File: src/rtl/apb_master_arbiter.sv
// Two-requester round-robin APB master with an address-range guard and a PREADY timeout.
// One transfer outstanding; a zero-wait transfer responds 3 cycles after grant, out-of-range 1 cycle after.
module apb_master_arbiter #(
  parameter int ADDR_W     = 32,
  parameter int DATA_W     = 32,
  parameter int ADDR_LIMIT = 32,
  parameter int TIMEOUT    = 16
) (
  input  logic              PCLK,
  input  logic              PRESET,

  input  logic              req0_valid,
  input  logic              req0_write,
  input  logic [ADDR_W-1:0] req0_addr,
  input  logic [DATA_W-1:0] req0_wdata,
  output logic              req0_ready,
  output logic              resp0_valid,
  output logic [DATA_W-1:0] resp0_rdata,
  output logic              resp0_err,

  input  logic              req1_valid,
  input  logic              req1_write,
  input  logic [ADDR_W-1:0] req1_addr,
  input  logic [DATA_W-1:0] req1_wdata,
  output logic              req1_ready,
  output logic              resp1_valid,
  output logic [DATA_W-1:0] resp1_rdata,
  output logic              resp1_err,

  output logic              PSELx,
  output logic              PENABLE,
  output logic              PWRITE,
  output logic [ADDR_W-1:0] PADDR,
  output logic [DATA_W-1:0] PWDATA,
  input  logic [DATA_W-1:0] PRDATA,
  input  logic              PREADY
);

  localparam logic [1:0] ST_IDLE   = 2'd0;
  localparam logic [1:0] ST_SETUP  = 2'd1;
  localparam logic [1:0] ST_ACCESS = 2'd2;
  localparam logic [1:0] ST_RESP   = 2'd3;

  localparam int                CNT_W    = $clog2(TIMEOUT + 1);
  localparam logic [CNT_W-1:0]  CNT_LAST = CNT_W'(TIMEOUT - 1);
  localparam logic [ADDR_W-1:0] LIMIT    = ADDR_W'(ADDR_LIMIT);

  logic [1:0]       state;
  logic             last_grant;   // 1: requester 1 was served last
  logic             owner;
  logic [CNT_W-1:0] wait_cnt;

  logic              pick;
  logic              grant;
  logic              sel_write;
  logic [ADDR_W-1:0] sel_addr;
  logic [DATA_W-1:0] sel_wdata;
  logic              sel_oor;

  logic              fin;
  logic              fin_id;
  logic [DATA_W-1:0] fin_rdata;
  logic              fin_err;

  // On a tie, grant the requester that was not served last.
  assign pick      = (req0_valid && req1_valid) ? ~last_grant : req1_valid;
  assign grant     = (state == ST_IDLE) && (req0_valid || req1_valid) && !PRESET;
  assign req0_ready = grant && !pick;
  assign req1_ready = grant && pick;

  assign sel_write = pick ? req1_write : req0_write;
  assign sel_addr  = pick ? req1_addr  : req0_addr;
  assign sel_wdata = pick ? req1_wdata : req0_wdata;
  assign sel_oor   = (sel_addr >= LIMIT);

  assign PSELx       = (state == ST_SETUP) || (state == ST_ACCESS);
  assign PENABLE     = (state == ST_ACCESS);
  assign resp0_valid = (state == ST_RESP) && !owner;
  assign resp1_valid = (state == ST_RESP) && owner;

  // Completion event: the cycle whose edge moves the FSM into RESP.
  always_comb begin
    fin       = 1'b0;
    fin_id    = owner;
    fin_rdata = '0;
    fin_err   = 1'b0;
    case (state)
      ST_IDLE: begin
        if (grant && sel_oor) begin
          fin     = 1'b1;
          fin_id  = pick;
          fin_err = 1'b1;
        end
      end
      ST_ACCESS: begin
        if (PREADY) begin
          fin       = 1'b1;
          fin_rdata = PWRITE ? '0 : PRDATA;
        end else if (wait_cnt == CNT_LAST) begin
          fin     = 1'b1;
          fin_err = 1'b1;
        end
      end
      default: ;
    endcase
  end

  always_ff @(posedge PCLK or posedge PRESET) begin
    if (PRESET) begin
      state      <= ST_IDLE;
      last_grant <= 1'b1;
      owner      <= 1'b0;
      wait_cnt   <= '0;
      PWRITE     <= 1'b0;
      PADDR      <= '0;
      PWDATA     <= '0;
    end else begin
      case (state)
        ST_IDLE: begin
          if (grant) begin
            owner <= pick;
            if (sel_oor) begin
              state <= ST_RESP;
            end else begin
              state  <= ST_SETUP;
              PWRITE <= sel_write;
              PADDR  <= sel_addr;
              PWDATA <= sel_wdata;
            end
          end
        end
        ST_SETUP: begin
          state    <= ST_ACCESS;
          wait_cnt <= '0;
        end
        ST_ACCESS: begin
          if (fin) begin
            state <= ST_RESP;
          end else begin
            wait_cnt <= wait_cnt + 1'b1;
          end
        end
        ST_RESP: begin
          state      <= ST_IDLE;
          last_grant <= owner;
          wait_cnt   <= '0;
        end
        default: state <= ST_IDLE;
      endcase
    end
  end

  // Response data per requester holds until that requester's next response.
  always_ff @(posedge PCLK or posedge PRESET) begin
    if (PRESET) begin
      resp0_rdata <= '0;
      resp0_err   <= 1'b0;
      resp1_rdata <= '0;
      resp1_err   <= 1'b0;
    end else if (fin) begin
      if (fin_id) begin
        resp1_rdata <= fin_rdata;
        resp1_err   <= fin_err;
      end else begin
        resp0_rdata <= fin_rdata;
        resp0_err   <= fin_err;
      end
    end
  end

endmodule
File: config.mk
export PLATFORM = asap7
export DESIGN_NAME = apb_master_arbiter
export DESIGN_NICKNAME = d
export VERILOG_FILES = /design/src/rtl/apb_master_arbiter.sv
export SDC_FILE = /design/constraint.sdc
export NUM_CORES = 1
export LEC_CHECK = 0
export ABC_AREA = 0
export CAP_MARGIN = 10
export CELL_PAD_IN_SITES_DETAIL_PLACEMENT = 1
export CELL_PAD_IN_SITES_GLOBAL_PLACEMENT = 2
export CORE_MARGIN = 1.5
export CORE_UTILIZATION = 43
export CORNER = TC
export DETAILED_ROUTE_END_ITERATION = 6
export DONT_BUFFER_PORTS = 1
export PLACE_DENSITY = 0.89
export SYNTH_ARGS = -nofsm -noshare
export SYNTH_HDL_FRONTEND = slang
export SYNTH_SLANG_ARGS = --single-unit
File: constraint.sdc
# times in ps, capacitances in fF
create_clock -name PCLK -period 1610 [get_ports PCLK]
set_input_delay 241.5 -clock PCLK [delete_from_list [all_inputs] [get_ports PCLK]]
set_output_delay 241.5 -clock PCLK [all_outputs]
set_load 2 [all_outputs]
File: asap7_excerpts/config.mk
# Some lines of asap7/config.mk
# A value set with ?= is a default, which the design's own settings replace.
export DONT_USE_CELLS          = *x1p*_ASAP7* *xp*_ASAP7*
export DONT_USE_CELLS          += SDF* ICG*
export IO_PLACER_H             ?= M4
export IO_PLACER_V             ?= M5
export PLACE_DENSITY ?= 0.60
export MIN_ROUTING_LAYER       ?= M2
export MIN_CLK_ROUTING_LAYER   ?= M4
export MAX_ROUTING_LAYER       ?= M7
File: asap7_excerpts/tech.lef
# Some lines of asap7/lef/asap7_tech_1x_201209.lef
LAYER M2
  TYPE ROUTING ;
  DIRECTION HORIZONTAL ;
  WIDTH 0.018 ;
  PITCH 0.045 0.036 ;
END M2
LAYER M3
  TYPE ROUTING ;
  DIRECTION VERTICAL ;
  PITCH 0.036 ;
  WIDTH 0.018 ;
END M3
LAYER M4
  TYPE ROUTING ;
  DIRECTION HORIZONTAL ;
  PITCH 0.048 ;
  WIDTH 0.024 ;
END M4
LAYER M5
  TYPE ROUTING ;
  DIRECTION VERTICAL ;
  PITCH 0.048 ;
  WIDTH 0.024 ;
END M5
LAYER M6
  TYPE ROUTING ;
  DIRECTION HORIZONTAL ;
  PITCH 0.064 ;
  WIDTH 0.032 ;
END M6
LAYER M7
  TYPE ROUTING ;
  DIRECTION VERTICAL ;
  PITCH 0.064 ;
  WIDTH 0.032 ;
  TYPE ROUTING ;
  DIRECTION VERTICAL ;
END M7
# Some lines of asap7/lef/asap7sc7p5t_28_R_1x_220121a.lef
SITE asap7sc7p5t
  CLASS CORE ;
  SIZE 0.054 BY 0.270 ;
END asap7sc7p5t
File: asap7_excerpts/setRC.tcl
# Some lines of asap7/setRC.tcl
# kohm/um and fF/um, for estimates until the routed wires are extracted.
set_layer_rc -layer M2 -resistance 4.62311E-02 -capacitance 1.84542E-01
set_layer_rc -layer M3 -resistance 3.63251E-02 -capacitance 1.53955E-01
set_layer_rc -layer M4 -resistance 2.03083E-02 -capacitance 1.89434E-01
set_layer_rc -layer M5 -resistance 1.93005E-02 -capacitance 1.71593E-01
set_layer_rc -layer M6 -resistance 1.18619E-02 -capacitance 1.76146E-01
set_layer_rc -layer M7 -resistance 1.25311E-02 -capacitance 1.47030E-01
set_wire_rc -signal -resistance 3.23151E-02 -capacitance 1.73323E-01
set_wire_rc -clock -resistance 5.13971E-02 -capacitance 1.44549E-01
File: asap7_excerpts/cells.lib
/* Parts of the Liberty data used for synthesis and timing (excerpt, values as in the source). It
   holds, for a selection of cell families, the type with the most instances after synthesis of run
   1. Some cells of the worst setup path after synthesis of run 1 are included. Some of that path's
   arcs have their delay table, with only the index points near the path's slews and loads. Of an
   arc's conditions, only those that set its delay on the path are kept. Further tables are
   examples, with their first few index points only. Units and nominal conditions, the same in each
   file, are given once. Everything else is left out. */
/* asap7/lib/NLDM/asap7sc7p5t_AO_RVT_TT_nldm_211120.lib.gz */
library (asap7sc7p5t_AO_RVT_TT_nldm_211120) {
  delay_model : table_lookup;
  capacitive_load_unit (1,ff);
  leakage_power_unit : "1pW";
  time_unit : "1ps";
  voltage_unit : "1V";
  nom_temperature : 25;
  nom_voltage : 0.7;
  operating_conditions (PVT_0P7V_25C) {
    process : 1;
    temperature : 25;
    voltage : 0.7;
  }
  cell (AOI21x1_ASAP7_75t_R) {
    area : 0.11664;
    leakage_power () {
      value : 126.959;
    }
    pin (Y) {
      direction : output;
      function : "(!A1 * !B) + (!A2 * !B)";
      max_capacitance : 23.04;
    }
    pin (A1) {
      direction : input;
      capacitance : 1.11252;
      rise_capacitance : 1.09883;
      fall_capacitance : 1.11252;
    }
    pin (A2) {
      direction : input;
      capacitance : 0.963289;
      rise_capacitance : 0.963289;
      fall_capacitance : 0.962465;
    }
    pin (B) {
      direction : input;
      capacitance : 1.13437;
      rise_capacitance : 1.13437;
      fall_capacitance : 1.1324;
    }
  }
}
/* asap7/lib/NLDM/asap7sc7p5t_INVBUF_RVT_TT_nldm_220122.lib.gz */
library (asap7sc7p5t_INVBUF_RVT_TT_nldm_211120) {
  lu_table_template (delay_template_7x7_x1) {
    variable_1 : input_net_transition;
    variable_2 : total_output_net_capacitance;
  }
  cell (INVx1_ASAP7_75t_R) {
    area : 0.04374;
    leakage_power () {
      value : 51.1588;
    }
    pin (Y) {
      direction : output;
      function : "!A";
      max_capacitance : 46.08;
      timing () {
        related_pin : "A";
        timing_sense : negative_unate;
        timing_type : combinational;
        cell_fall (delay_template_7x7_x1) {
          index_1 ("5, 10");
          index_2 ("23.04, 46.08");
          values ( \
            "78.379, 153.031", \
            "80.0613, 154.617" \
          );
        }
      }
    }
    pin (A) {
      direction : input;
      capacitance : 0.619928;
      rise_capacitance : 0.619928;
      fall_capacitance : 0.619647;
    }
  }
}
/* asap7/lib/NLDM/asap7sc7p5t_OA_RVT_TT_nldm_211120.lib.gz */
library (asap7sc7p5t_OA_RVT_TT_nldm_211120) {
  lu_table_template (delay_template_7x7_x1) {
    variable_1 : input_net_transition;
    variable_2 : total_output_net_capacitance;
  }
  cell (OA211x2_ASAP7_75t_R) {
    area : 0.11664;
    leakage_power () {
      value : 158.446;
    }
    pin (Y) {
      direction : output;
      function : "(A1 * B * C) + (A2 * B * C)";
      max_capacitance : 92.16;
      timing () {
        related_pin : "B";
        timing_sense : positive_unate;
        timing_type : combinational;
        when : "(A1 * A2 * C)";
        cell_fall (delay_template_7x7_x1) {
          index_1 ("160, 320");
          index_2 ("2.88, 5.76");
          values ( \
            "87.5061, 94.5731", \
            "118.779, 126.622" \
          );
        }
      }
    }
    pin (A1) {
      direction : input;
      capacitance : 0.488092;
      rise_capacitance : 0.483123;
      fall_capacitance : 0.488092;
    }
    pin (A2) {
      direction : input;
      capacitance : 0.516908;
      rise_capacitance : 0.516651;
      fall_capacitance : 0.516908;
    }
    pin (B) {
      direction : input;
      capacitance : 0.393812;
      rise_capacitance : 0.393812;
      fall_capacitance : 0.387549;
    }
    pin (C) {
      direction : input;
      capacitance : 0.404454;
      rise_capacitance : 0.404454;
      fall_capacitance : 0.395856;
    }
  }
}
/* asap7/lib/NLDM/asap7sc7p5t_SEQ_RVT_TT_nldm_220123.lib */
library (asap7sc7p5t_SEQ_RVT_TT_nldm_220123) {
  power_lut_template (passive_power_template_7x1) {
    variable_1 : input_transition_time;
  }
  cell (DFFASRHQNx1_ASAP7_75t_R) {
    area : 0.37908;
    leakage_power () {
      value : 288.555;
    }
    pin (QN) {
      direction : output;
      function : "IQN";
      max_capacitance : 46.08;
    }
    pin (CLK) {
      direction : input;
      capacitance : 0.462899;
      rise_capacitance : 0.462899;
      fall_capacitance : 0.461096;
      internal_power () {
        when : "(!D * !RESETN * !SETN * !QN)";
        rise_power (passive_power_template_7x1) {
          index_1 ("5, 10");
          values ( \
            "0.267014, 0.264108" \
          );
        }
      }
    }
    pin (D) {
      direction : input;
      capacitance : 0.561679;
      rise_capacitance : 0.561679;
      fall_capacitance : 0.558755;
    }
    pin (RESETN) {
      direction : input;
      capacitance : 0.73979;
      rise_capacitance : 0.73979;
      fall_capacitance : 0.737324;
    }
    pin (SETN) {
      direction : input;
      capacitance : 1.07945;
      rise_capacitance : 1.07724;
      fall_capacitance : 1.07945;
    }
    ff (IQN,IQNN) {
      clear : "!SETN";
      clocked_on : "CLK";
      next_state : "!D";
      preset : "!RESETN";
    }
  }
}
/* asap7/lib/NLDM/asap7sc7p5t_SIMPLE_RVT_TT_nldm_211120.lib.gz */
library (asap7sc7p5t_SIMPLE_RVT_TT_nldm_211120) {
  lu_table_template (delay_template_7x7_x1) {
    variable_1 : input_net_transition;
    variable_2 : total_output_net_capacitance;
  }
  cell (AND2x2_ASAP7_75t_R) {
    area : 0.08748;
    pin (Y) {
      direction : output;
      function : "(A * B)";
      max_capacitance : 92.16;
      timing () {
        related_pin : "A";
        timing_sense : positive_unate;
        timing_type : combinational;
        cell_fall (delay_template_7x7_x1) {
          index_1 ("40, 80");
          index_2 ("1.44, 2.88, 5.76");
          values ( \
            "32.0602, 35.2617, 40.5906", \
            "42.0096, 45.4473, 51.0381" \
          );
        }
      }
    }
    pin (A) {
      direction : input;
      capacitance : 0.483326;
      rise_capacitance : 0.483326;
      fall_capacitance : 0.470103;
    }
    pin (B) {
      direction : input;
      capacitance : 0.526322;
      rise_capacitance : 0.526025;
      fall_capacitance : 0.526322;
    }
  }
}
# Cells and area after synthesis of run 1, for the excerpt's cell types
[synth_cells_by_type]
columns = ["lib_cell", "count", "area_um2"]
rows = [
  ["INVx1", 179, 7.829],
  ["DFFASRHQNx1", 140, 53.071],
  ["AOI21x1", 105, 12.247],
  ["OA211x2", 105, 12.247],
  ["AND2x2", 8, 0.700],
  ["other types (22)", 209, 19.493],
  ["all cells", 746, 105.588],
]

# Slew, load and delay along the worst setup path after synthesis of run 1
# Ideal clock, no wire load.
[synth_launch]
kind = "in2out"
input_arrival_ps = 241.5
[synth_path_arcs]
columns = ["lib_cell", "pins", "edges", "input_transition_ps", "load_cap_fF", "arc_delay_ps"]
rows = [
  ["INVx1", "A -> Y", "rise -> fall", 0.0, 103.96, 339.2],
  ["OA211x2", "B -> Y", "fall -> fall", 692.2, 3.68, 194.2],
  ["AND2x2", "A -> Y", "fall -> fall", 46.0, 2.57, 36.1],
]
[synth_capture]
arrival_time_ps = 811.0
required_ps = 1368.5
slack_ps = 557.5

==> results of run 1 <==
per-layer routing:
layer / track usage (%) / up-vias
M7: 0 / -
M4: 4.028 / 215
M1: - / 2498
M2: 19.70 / 4037
M6: 0 / 6
M5: 4.878 / 6
M3: 17.48 / 551
registers in the layout, summed over array words and instances, names as in the netlist:
name	flops
wait_cnt	5
resp0_err	1
resp1_err	1
PWRITE	1
PWDATA	32
resp0_rdata	32
PADDR	32
last_grant	1
state	2
resp1_rdata	32
owner	1
worst paths after layout:
kind / slack, ps / startpoint / cells after the start / to
max: 896 / req0_valid / 10 / resp1_rdata[30]
max reg2reg: 993 / last_grant / 9 / resp1_err
min reg2reg: 57 / PWDATA[20] / 1 / PWDATA[20]
max in group asynchronous: 1283 / PRESET / 2 / last_grant
min: 57 / PWDATA[20] / 1 / PWDATA[20]
min in group asynchronous: 157 / PRESET / 1 / PADDR[23]
synth_stat cells, types with 2 or more instances:
master	count	share of area, %
INVx1	179	7.4
DFFASRHQNx1	140	50
AOI21x1	105	12
OA211x2	105	12
NAND2x1	72	6.0
BUFx2	36	2.5
NOR2x1	30	2.5
BUFx6f	10	1.4
OR3x1	10	0.83
AND2x2	8	0.66
OR4x1	7	0.68
OR5x1	7	0.77
AND3x1	6	0.50
AO21x1	5	0.41
BUFx3	4	0.33
AO32x1	3	0.33
AOI22x1	3	0.41
OAI21x1	3	0.33
BUFx4f	2	0.22
OA21x2	2	0.19
OR2x2	2	0.17
XOR2x2	2	0.30
cell families after synthesis:
logic type / count (synthesis) / share of synthesized area [%]
simple gates: 143 / 12.15
buf+inv: 233 / 12.14
xor+xnor: 2 / 0.3038
compound gates: 227 / 25.10
flops: 140 / 50.26
other cells: 1 / 0.04143
where the power goes:
group | total, uW | internal, uW | switching (uW)
logic | 141 | 56.5 | 83.9
registers | 157 | 138 | 18.4
clock network | 96.8 | 52.2 | 44.6
cells in the final DEF (no fill, tap or decap), types with 4 or more instances in the layout:
cell type,count
AND2x2,8
AND3x1,6
AO21x1,5
AOI21x1,105
BUFx10,18
BUFx3,10
DFFASRHQNx1,140
INVx1,178
INVx3,4
NAND2x1,72
NOR2x1,30
OA211x2,105
OR3x1,10
OR4x1,7
OR5x1,7
TIEHIx1,140
area by class of cell:
class	count	area [sq um]
tie cells	140	6.124
clock buffers	19	3.776
clock inverters	11	1.443
fillers	1611	124.0
inverters	180	7.932
well taps	114	3.324
multi-input cells	372	39.66
repair buffers	10	0.8748
flip-flops and latches	140	53.07
per-stage QoR:
stage / hold slack, ps / power, uW
2_1_floorplan: 56.03 / 289.4
3_3_place_gp: 57.45 / 298.8
3_5_place_dp: 57.92 / 300.8
4_1_cts: 57.81 / 396.3
5_1_grt: 58.34 / 407.9
6_report: 57.38 / 394.0
==> summary.md, run 1 <==
| Metric | Value |
|---|---|
| Seq cells post-synth | `140` |
| Die X | `roughly 19 microns` |
| ANT nets after route | `0` |
| Crit-path most repeated cell | `BUFx3` |
| CP Class | `input port to register` |
| I/O Buffers | `0` |
| Clock latency on the worst-skew pair | `around 84 ps` |
| Distinct cells, synth | `27` |
| CTS Buf Count | `17` |
| Fin worst setup slack | `~900 ps` |
| Final Util | `48.38%` |
| Final period utilization | `between 40 and 50%` |
| Hold buffers post-CTS | `0` |
| Maximum vdd drop | `approximately 1.1 mV` |
| Rel. slew slack | `a little under a fifth` |
| DR pass1 iterations | `3` |
| Gpl congestion | `~0.57` |
| TritonCTS clock tree | `done` |
| Synth Flop Type | `DFFASRHQNx1` |
| Crit path launch type | `input port` |
| Arr. time, crit path | `770 ps` |
| HP Class | `register to register` |
| Largest net degree at the start of global routing | `74` |
| Seq/Total Area, Yosys | `about half` |
| Yosys Warn Count | `1` |
| Starting Density | `a little over two fifths` |
| Core area | `240.2 sq um` |
| Final Non-Filler Cells | `around 990` |
| Clk buf depth | `2` |
| DIE AREA | `around 350 sq um` |
| Critical path's slowest cell | `BUFx3` |
| Detail Route M3 WL | `1230 microns` |
| Overflow after GRT | `0` |
| Final WL | `roughly 2800 microns` |
| # setup viols final | `0` |
| Actual slew at the worst max-slew pin | `260.5 ps` |
| HPWL Detailed | `~2100 microns` |
| CP max FO | `73` |
| Global-route wire length before repair | `between 4000 and 5000 microns` |
| Iteration-0 DRC Markers | `205` |
| Routed len/inst | `2.820 microns` |
| Synthesized cell area | `105.6 sq um` |
| Final setup TNS | `0 ps` |
| Root Driver | `BUFx4` |
| Worst setup EP type | `register` |
| Leak pwr | `roughly 0.078 uW` |
| FMAX | `1400 MHz` |
| Final Skew | `about 5.3 ps` |
| RSZ-0062 raised after global routing | `false` |
| Pwr dens | `roughly 3400 mW/mm^2` |
| M4 WL | `between 200 and 300 microns` |
| Final instance area | `116.2 sq um` |
| Ports | `304` |
| Worst-path cell chain | `INVx2, OAI21x1, BUFx3, OR5x1, AOI22x1, AO31x2, BUFx3, OAI21x1, BUFx3, AOI21x1` |
| Vias in the first global route | `~7000` |
| Tmin final | `714.4 ps` |
| Wire length on M2 | `about 990 microns` |
| Number of antenna diodes | `0` |
| Critical path's top delay family | `buffers and inverters` |
| Syn Inst Count | `746` |
| Placed Cells | `~960` |
| Area Growth Syn to Fin | `10.05%` |
| Status | `completed` |
| Final Max Tran Viols | `0` |
| Die height | `18.67 microns` |
| Max-Cap Viols | `0` |
| # nets final | `1028` |
| DRC | `0` |
| Vias per std cell | `~7.4` |
| Pre-CTS WS | `between 800 and 900 ps` |
| # Post-CTS Setup Buffers | `0` |
| CTS H-Tree Depth | `4` |
| Asr flop ratio synth | `100.0%` |
| Bufs and invs on worst path | `4` |
| Rows | `between 50 and 60` |
| CTS resizes | `0` |
| Sink Count | `140` |
| Layout cell share with drive strength beyond 1 | `18.58%` |
| Slowest stage delay, CP | `70 ps` |
| Critical Path RT | `1666 ps` |
| DR vias | `7313` |
| Final Hold Fails | `0` |
| Placed Instance Area | `111.0 sq um` |
| Tot GR Track Use | `under 10%` |
| Mean area per synthesized cell | `between 0.1 and 0.15 sq um` |
| Worst-path clk slew | `17 ps` |
Note: power is estimated with default switching activity, not from simulation.
==> run 2, diff against run 1 <==
ABC_AREA = 1   (was 0)
CORE_UTILIZATION = 35   (was 43)
PLACE_DENSITY = 0.8   (was 0.89)
clock period = 600 ps   (was 1610 ps; I/O delays follow)
==> summary.md, run 2 <==
| Metric | Value |
|---|---|
| Final Non-Filler Cells | `1303 (+32%)` |
| Overflow after GRT | `0 (unchanged)` |
| FMAX | `roughly 2000 MHz` |
| TritonCTS clock tree | `done` |
| Core area | `352.1 sq um (+47%)` |
| Comb pwr share | `35.4% (-0.3 points)` |
| Slowest stage delay, CP | `69 ps (about the same)` |
| Clock latency on the worst-skew pair | `84 ps (about the same)` |
| Rows | `69 (+21%)` |
| Status | `completed` |
| Commonest non-fill, non-tap cells in the layout | `NAND2x1 (280), INVx1 (186), DFFASRHQNx1 (140), TIEHIx1 (140), NOR2x1 (112)` |
| DRC | `0 (unchanged)` |
| Rel. slew slack | `36.46% (+18 points)` |
| Vias per std cell | `6.509 (-12%)` |
| CP max FO | `58 (-21%)` |
| Crit-path most repeated cell | `NOR2x1` |
| Mean area per synthesized cell | `0.1221 sq um (-14%)` |
| Iteration-0 DRC Markers | `105 (-49%)` |
| Tot GR Track Use | `7.805% (-1.5 points)` |
| Largest net degree at the start of global routing | `76 (+2.7%)` |
| Placed Cells | `1270 (+33%)` |
| Number of antenna diodes | `0 (unchanged)` |
| Final instance area | `139.5 sq um (+20%)` |
| Final setup TNS | `0 ps (unchanged)` |
| ANT nets after route | `0 (unchanged)` |
| Worst-path clk slew | `17 ps (about the same)` |
| Final period utilization | `between 80 and 90%` |
| # setup viols final | `0 (unchanged)` |
| Asr flop ratio synth | `100.0% (unchanged)` |
| # Post-CTS Setup Buffers | `0 (unchanged)` |
| Syn Inst Count | `1030 (+38%)` |
| HPWL Detailed | `2408 microns (+15%)` |
| DR pass1 iterations | `3 (unchanged)` |
| Pwr dens | `5377 mW/mm^2 (+59%)` |
| Top-count cell post-synth | `NAND2x1` |
| I/O Buffers | `0 (unchanged)` |
| Hold buffers post-CTS | `1 (+1)` |
| Placed Instance Area | `133.2 sq um (+20%)` |
| Actual slew at the worst max-slew pin | `203.3 ps (-57.20 ps)` |
| Arr. time, crit path | `563 ps (-207 ps)` |
| Critical Path RT | `664 ps (-1001 ps)` |
| Vias in the first global route | `8009 (+15%)` |
| Root Driver | `BUFx4` |
| Global-route wire length before repair | `4687 microns (+16%)` |
| Commonest non-fill, non-tap cell in the layout | `NAND2x1` |
| Distinct cells, synth | `25 (-7.4%)` |
| Worst setup EP type | `register` |
| Leak pwr | `0.09607 uW (+23%)` |
| Final Hold Fails | `0 (unchanged)` |
| DR vias | `8481 (+16%)` |
| DIE AREA | `481.9 sq um (+38%)` |
| Ports | `304 (unchanged)` |
| Critical path's slowest cell | `DFFASRHQNx1` |
| Maximum vdd drop | `2.810 mV (+160%)` |
| Seq pwr share | `28.5% (-11 points)` |
| Synth cell count leaders | `NAND2x1 (280), INVx1 (187), DFFASRHQNx1 (140)` |
| Critical path's top delay family | `simple AND/OR/NAND/NOR gates` |
| Final Skew | `5.561 ps (+0.2902 ps)` |
| HP Class | `input port to async pin` |
| Share of the synthesized area in the top cell type | `42.21% (-8.0 points)` |
| Routed len/inst | `2.424 microns (-14%)` |
| Layout cell share with drive strength beyond 1 | `9.099% (-9.5 points)` |
| Switching share of power | `45.32% (+8.0 points)` |
| Seq cells post-synth | `140 (unchanged)` |
| Dominant cell type by area after synthesis | `DFFASRHQNx1` |
| Gpl congestion | `0.5542 (-2.6%)` |
| Yosys Warn Count | `1 (unchanged)` |
| Bufs and invs on worst path | `2 (-2)` |
| Final Max Tran Viols | `0 (unchanged)` |
| CP Class | `register to register` |
| Clock power share | `36.2% (+12 points)` |
| FILL cells | `2266 (+41%)` |
| Die height | `21.95 microns (+18%)` |
| Final WL | `3159 microns (+14%)` |
| Pwr Total | `750.0 uW (+90%)` |
| CTS H-Tree Depth | `4 (unchanged)` |
| Switching power | `340.0 uW (+130%)` |
| Synthesized cell area | `125.7 sq um (+19%)` |
| Tmin final | `between 400 and 500 ps` |
| # nets final | `1319 (+28%)` |
| Area Growth Syn to Fin | `10.96%` |
| Seq/Total Area, Yosys | `42.21% (-8.0 points)` |
| Clk buf depth | `2 (unchanged)` |
| Max-Cap Viols | `0 (unchanged)` |
| CTS resizes | `0 (unchanged)` |
| Cell Int Power | `410.0 uW (+66%)` |
| Starting Density | `35.71% (-8.3 points)` |
| Synth Flop Type | `DFFASRHQNx1` |
| Crit path launch type | `register` |
| Area contributors post-synth | `DFFASRHQNx1 (42%), NAND2x1 (19%), NOR2x1 (7.8%)` |
| Die X | `21.95 microns (+18%)` |
| Sink Count | `140 (unchanged)` |
| CTS Buf Count | `17 (unchanged)` |
| Worst-path cell chain | `OAI21x1, BUFx6f, NOR2x1, NOR2x1, NOR2x1, NAND2x1, NOR3x1, NAND2x1, NOR2x1, BUFx3, NOR2x1, AO21x1` |
| RSZ-0062 raised after global routing | `false` |
-- run 2: power groups by stage --
stage	Clock [uW]	Sequential, uW	Combinational, uW
2_1_floorplan	0	218	253
5_1_grt	286	214	282
4_1_cts	277	214	270
3_3_place_gp	0	219	268
6_report	271	214	265
3_5_place_dp	0	219	269
-- run 2: per-stage QoR --
stage | setup WS [ps] | util [%] | hold slack, ps
2_1_floorplan | 24.16 | - | 57.38
3_3_place_gp | 89.02 | 37.84 | 59.76
3_5_place_dp | 78.39 | 37.84 | 59.42
4_1_cts | 99.27 | 39.62 | 3.171
5_1_grt | 72.53 | 39.62 | 0.4927
6_report | 101.0 | 39.62 | 6.773
-- run 2: area by class of cell --
cell class                      count  area [sq um]  share of cell area [%]
Inverter                          187         8.223                   5.895
Sequential cell                   140         53.07                   38.04
Multi-Input combinational cell    646         59.50                   42.65
Tap cell                          138         4.024                   2.885
Clock buffer                       18         3.543                   2.540
Timing Repair Buffer               20         2.377                   1.704
Tie cell                          140         6.124                   4.390
Clock inverter                     14         2.639                   1.892
-- run 2: logic make-up after synthesis --
kind of cell	count (synthesis)	share of synthesized area [%]
AOI/OAI and AO/OA	167	13.77
xor gates and xnor gates	2	0.2551
buffers and inverters	243	10.43
DFF	140	42.21
other	1	0.03479
and+or+nand+nor	477	33.31
-- run 2: worst paths after layout --
| path | from | to | slack (ps) | cells after the start |
|---|---|---|---|---|
| setup reg to reg | last_grant | PWDATA[29] | 101 | 12 |
| min in group PCLK | req1_wdata[22] | PWDATA[22] | 25 | 2 |
| hold / removal | PRESET | PADDR[29] | 7 | 2 |
| setup / recovery | last_grant | PWDATA[29] | 101 | 12 |
| hold reg to reg | PADDR[19] | PADDR[19] | 59 | 1 |
| max in group asynchronous | PRESET | last_grant | 469 | 3 |
-- run 2: routing by layer --
metal / global-route usage (%) / routed length [microns] / share of wire, % / up-vias
M2: 16.03 / 1131 / 36 / 4604
M4: 5.065 / 419 / 13 / 183
M3: 14.38 / 1385 / 44 / 522
M1: - / - / - / 3172
M6: 0 / 0 / 0 / 0
M5: 3.130 / 222 / 7.0 / 0
M7: 0 / 0 / 0 / -
==> run 3, diff against run 2 <==
CORE_UTILIZATION = 39   (was 35)
PLACE_DENSITY = 0.84   (was 0.8)
clock period = 480 ps   (was 600 ps; I/O delays follow)
==> summary.md, run 3 (synthesized netlist as in run 2, its figures left out) <==
| Metric | Value |
|---|---|
| Global-route wire length before repair | `4517 microns (-3.6%)` |
| Critical Path RT | `544 ps (-120 ps)` |
| Final Hold Fails | `0 (unchanged)` |
| Leak pwr | `0.09846 uW (+2.5%)` |
| M4 WL | `437 microns (+4.3%)` |
| CTS Buf Count | `17 (unchanged)` |
| Final Non-Filler Cells | `1304 (+0.077%)` |
| Commonest non-fill, non-tap cells in the layout | `NAND2x1 (279), INVx1 (186), DFFASRHQNx1 (140), TIEHIx1 (140), NOR2x1 (106)` |
| FMAX | `2178 MHz (+8.7%)` |
| Gpl congestion | `0.5615 (+1.3%)` |
| DIE AREA | `439.1 sq um (-8.9%)` |
| Sink Count | `140 (unchanged)` |
| Placed Cells | `1258 (-0.94%)` |
| Status | `completed` |
| HPWL Detailed | `2264 microns (-6.0%)` |
| Root Driver | `BUFx4` |
| Final instance area | `140.6 sq um (+0.75%)` |
| Clk buf depth | `2 (unchanged)` |
| Worst setup EP type | `register` |
| Tot GR Track Use | `8.240% (+0.43 points)` |
| Tmin final | `459.1 ps (-39.88 ps)` |
| R2R Path Start | `last_grant` |
| Iteration-0 DRC Markers | `156 (+49%)` |
| Reg-to-reg slack, setup | `21 ps (-80 ps)` |
| Placed Instance Area | `133.0 sq um (-0.18%)` |
| CP Class | `register to register` |
| Actual slew at the worst max-slew pin | `236.4 ps (+33.02 ps)` |
| Overflow after GRT | `0 (unchanged)` |
| TritonCTS clock tree | `done` |
| DR vias | `8565 (+0.99%)` |
| CP max FO | `59 (+1.7%)` |
| Commonest non-fill, non-tap cell in the layout | `NAND2x1` |
| # setup viols final | `0 (unchanged)` |
| Clock latency on the worst-skew pair | `84 ps (about the same)` |
| Wire length on M2 | `1051 microns (-7.1%)` |
| Final Skew | `5.199 ps (-0.3620 ps)` |
| Maximum vdd drop | `3.909 mV (+39%)` |
| ANT nets after route | `0 (unchanged)` |
| FILL cells | `2146 (-5.3%)` |
| Final WL | `3128 microns (-0.98%)` |
| Ports | `304 (unchanged)` |
| # nets final | `1327 (+0.61%)` |
| Pre-CTS WS | `16.32 ps (-62.07 ps)` |
| Die height | `20.95 microns (-4.5%)` |
| Detail Route M3 WL | `1387 microns (+0.14%)` |
| Worst-path clk slew | `18 ps (+2 ps)` |
| I/O Buffers | `0 (unchanged)` |
| Rows | `66 (-4.3%)` |
| Core area | `319.5 sq um (-9.3%)` |
| DRC | `0 (unchanged)` |
| Rel. slew slack | `26.14% (-10 points)` |
| Starting Density | `39.35% (+3.6 points)` |
| Final period utilization | `95.64% (+12 points)` |
| R2R Path End | `resp0_rdata[15]` |
| Pwr Total | `958.4 uW (+28%)` |
| HP Class | `input port to register` |
| Die X | `20.95 microns (-4.5%)` |
| Arr. time, crit path | `523 ps (-40 ps)` |
| Pwr dens | `6819 mW/mm^2 (+27%)` |
| DR pass1 iterations | `4 (+1)` |
| Routed len/inst | `2.399 microns (-1.1%)` |
| R2R depth | `14 (+2)` |
| Fin worst setup slack | `20.91 ps (-80.12 ps)` |
| Hold endpoint | `PWDATA[21]` |
| Vias in the first global route | `8120 (+1.4%)` |
| Number of antenna diodes | `0 (unchanged)` |
| Largest net degree at the start of global routing | `110 (+45%)` |
| Crit path launch type | `register` |
| Hold depth | `2` |
| Final Max Tran Viols | `0 (unchanged)` |
| Hold Crit Start | `req1_wdata[21]` |
| Final setup TNS | `0 ps (unchanged)` |
| Layout cell share with drive strength beyond 1 | `10.24% (+1.1 points)` |
| CTS H-Tree Depth | `4 (unchanged)` |
| Area Growth Syn to Fin | `11.79%` |
| Max-Cap Viols | `0 (unchanged)` |
| Vias per std cell | `6.568 (+0.91%)` |
-- run 3: cell count changes in the layout (fill, tap and decap cells not counted), moves of 2 or more --
cell          before  now
BUFx6f            11    7
BUFx4f             0    2
INVx3              1    4
CKINVDCx6p67       4    0
BUFx4              1    4
INVx6              4    0
NOR2x2             0    6
NOR2x1           112  106
BUFx10            16   21
-- run 3: timing repair --
action | CTS | global route
hold endpoints to repair | 31 | 3
hold buffers | 1 | 1
gates resized for setup | 0 | 13
setup buffers | 0 | 7
endpoints found under the setup margin | 0 | 60
-- run 3: worst max-delay path: stages (launching register included) --
cell,delay (ps)
DFFASRHQNx1,64
OAI21x1,26
BUFx10,36
NOR2x1,35
NOR2x1,18
NOR2x1,14
NAND2x1,16
NOR3x1,20
NAND2x1,29
AOI21x1,25
BUFx3,28
AOI21x1,15
BUFx6f,41
NAND2x1,20
NAND2x1,14
-- run 3: worst max path at each step --
stage                     from               to  slack [ps]  depth (start not counted)
floorplan               PRESET       PWDATA[10]           2                          9
global placement    req1_valid  resp0_rdata[14]          27                         14
detailed placement  req1_valid  resp0_rdata[15]          16                         14
CTS                 last_grant  resp0_rdata[15]          21                         14
global route        last_grant  resp0_rdata[12]          -5                         14
finish              last_grant  resp0_rdata[15]          21                         14
-- run 3: cell type report --
type	instances	area [sq um]	area share (%)
Multi-Input combinational cell	646	59.91	42.62
Sequential cell	140	53.07	37.76
Inverter	187	8.223	5.851
Tie cell	140	6.124	4.357
Timing Repair Buffer	28	4.010	2.853
Clock buffer	20	3.951	2.811
Tap cell	132	3.849	2.739
Clock inverter	11	1.414	1.006
-- run 3: report_power, final --
group	internal (uW)	switching [uW]	total, uW
logic	106	256	362
registers	259	8.39	267
clock network	181	147	329
-- run 3: layer usage --
metal	global-route usage (%)	share of wire (%)	vias up
M1	-	-	3187
M2	16.33	34	4613
M3	15.30	44	568
M4	5.420	14	197
M5	3.805	8.0	0
M6	0	0	0
M7	0	0	-
-- run 3: metrics by stage --
stage	utilization (%)	hold slack [ps]
2_1_floorplan	-	57.38
6_report	43.99	6.734
5_1_grt	43.99	0.2876
3_5_place_dp	41.63	59.52
4_1_cts	43.34	0.7613
3_3_place_gp	41.63	59.65
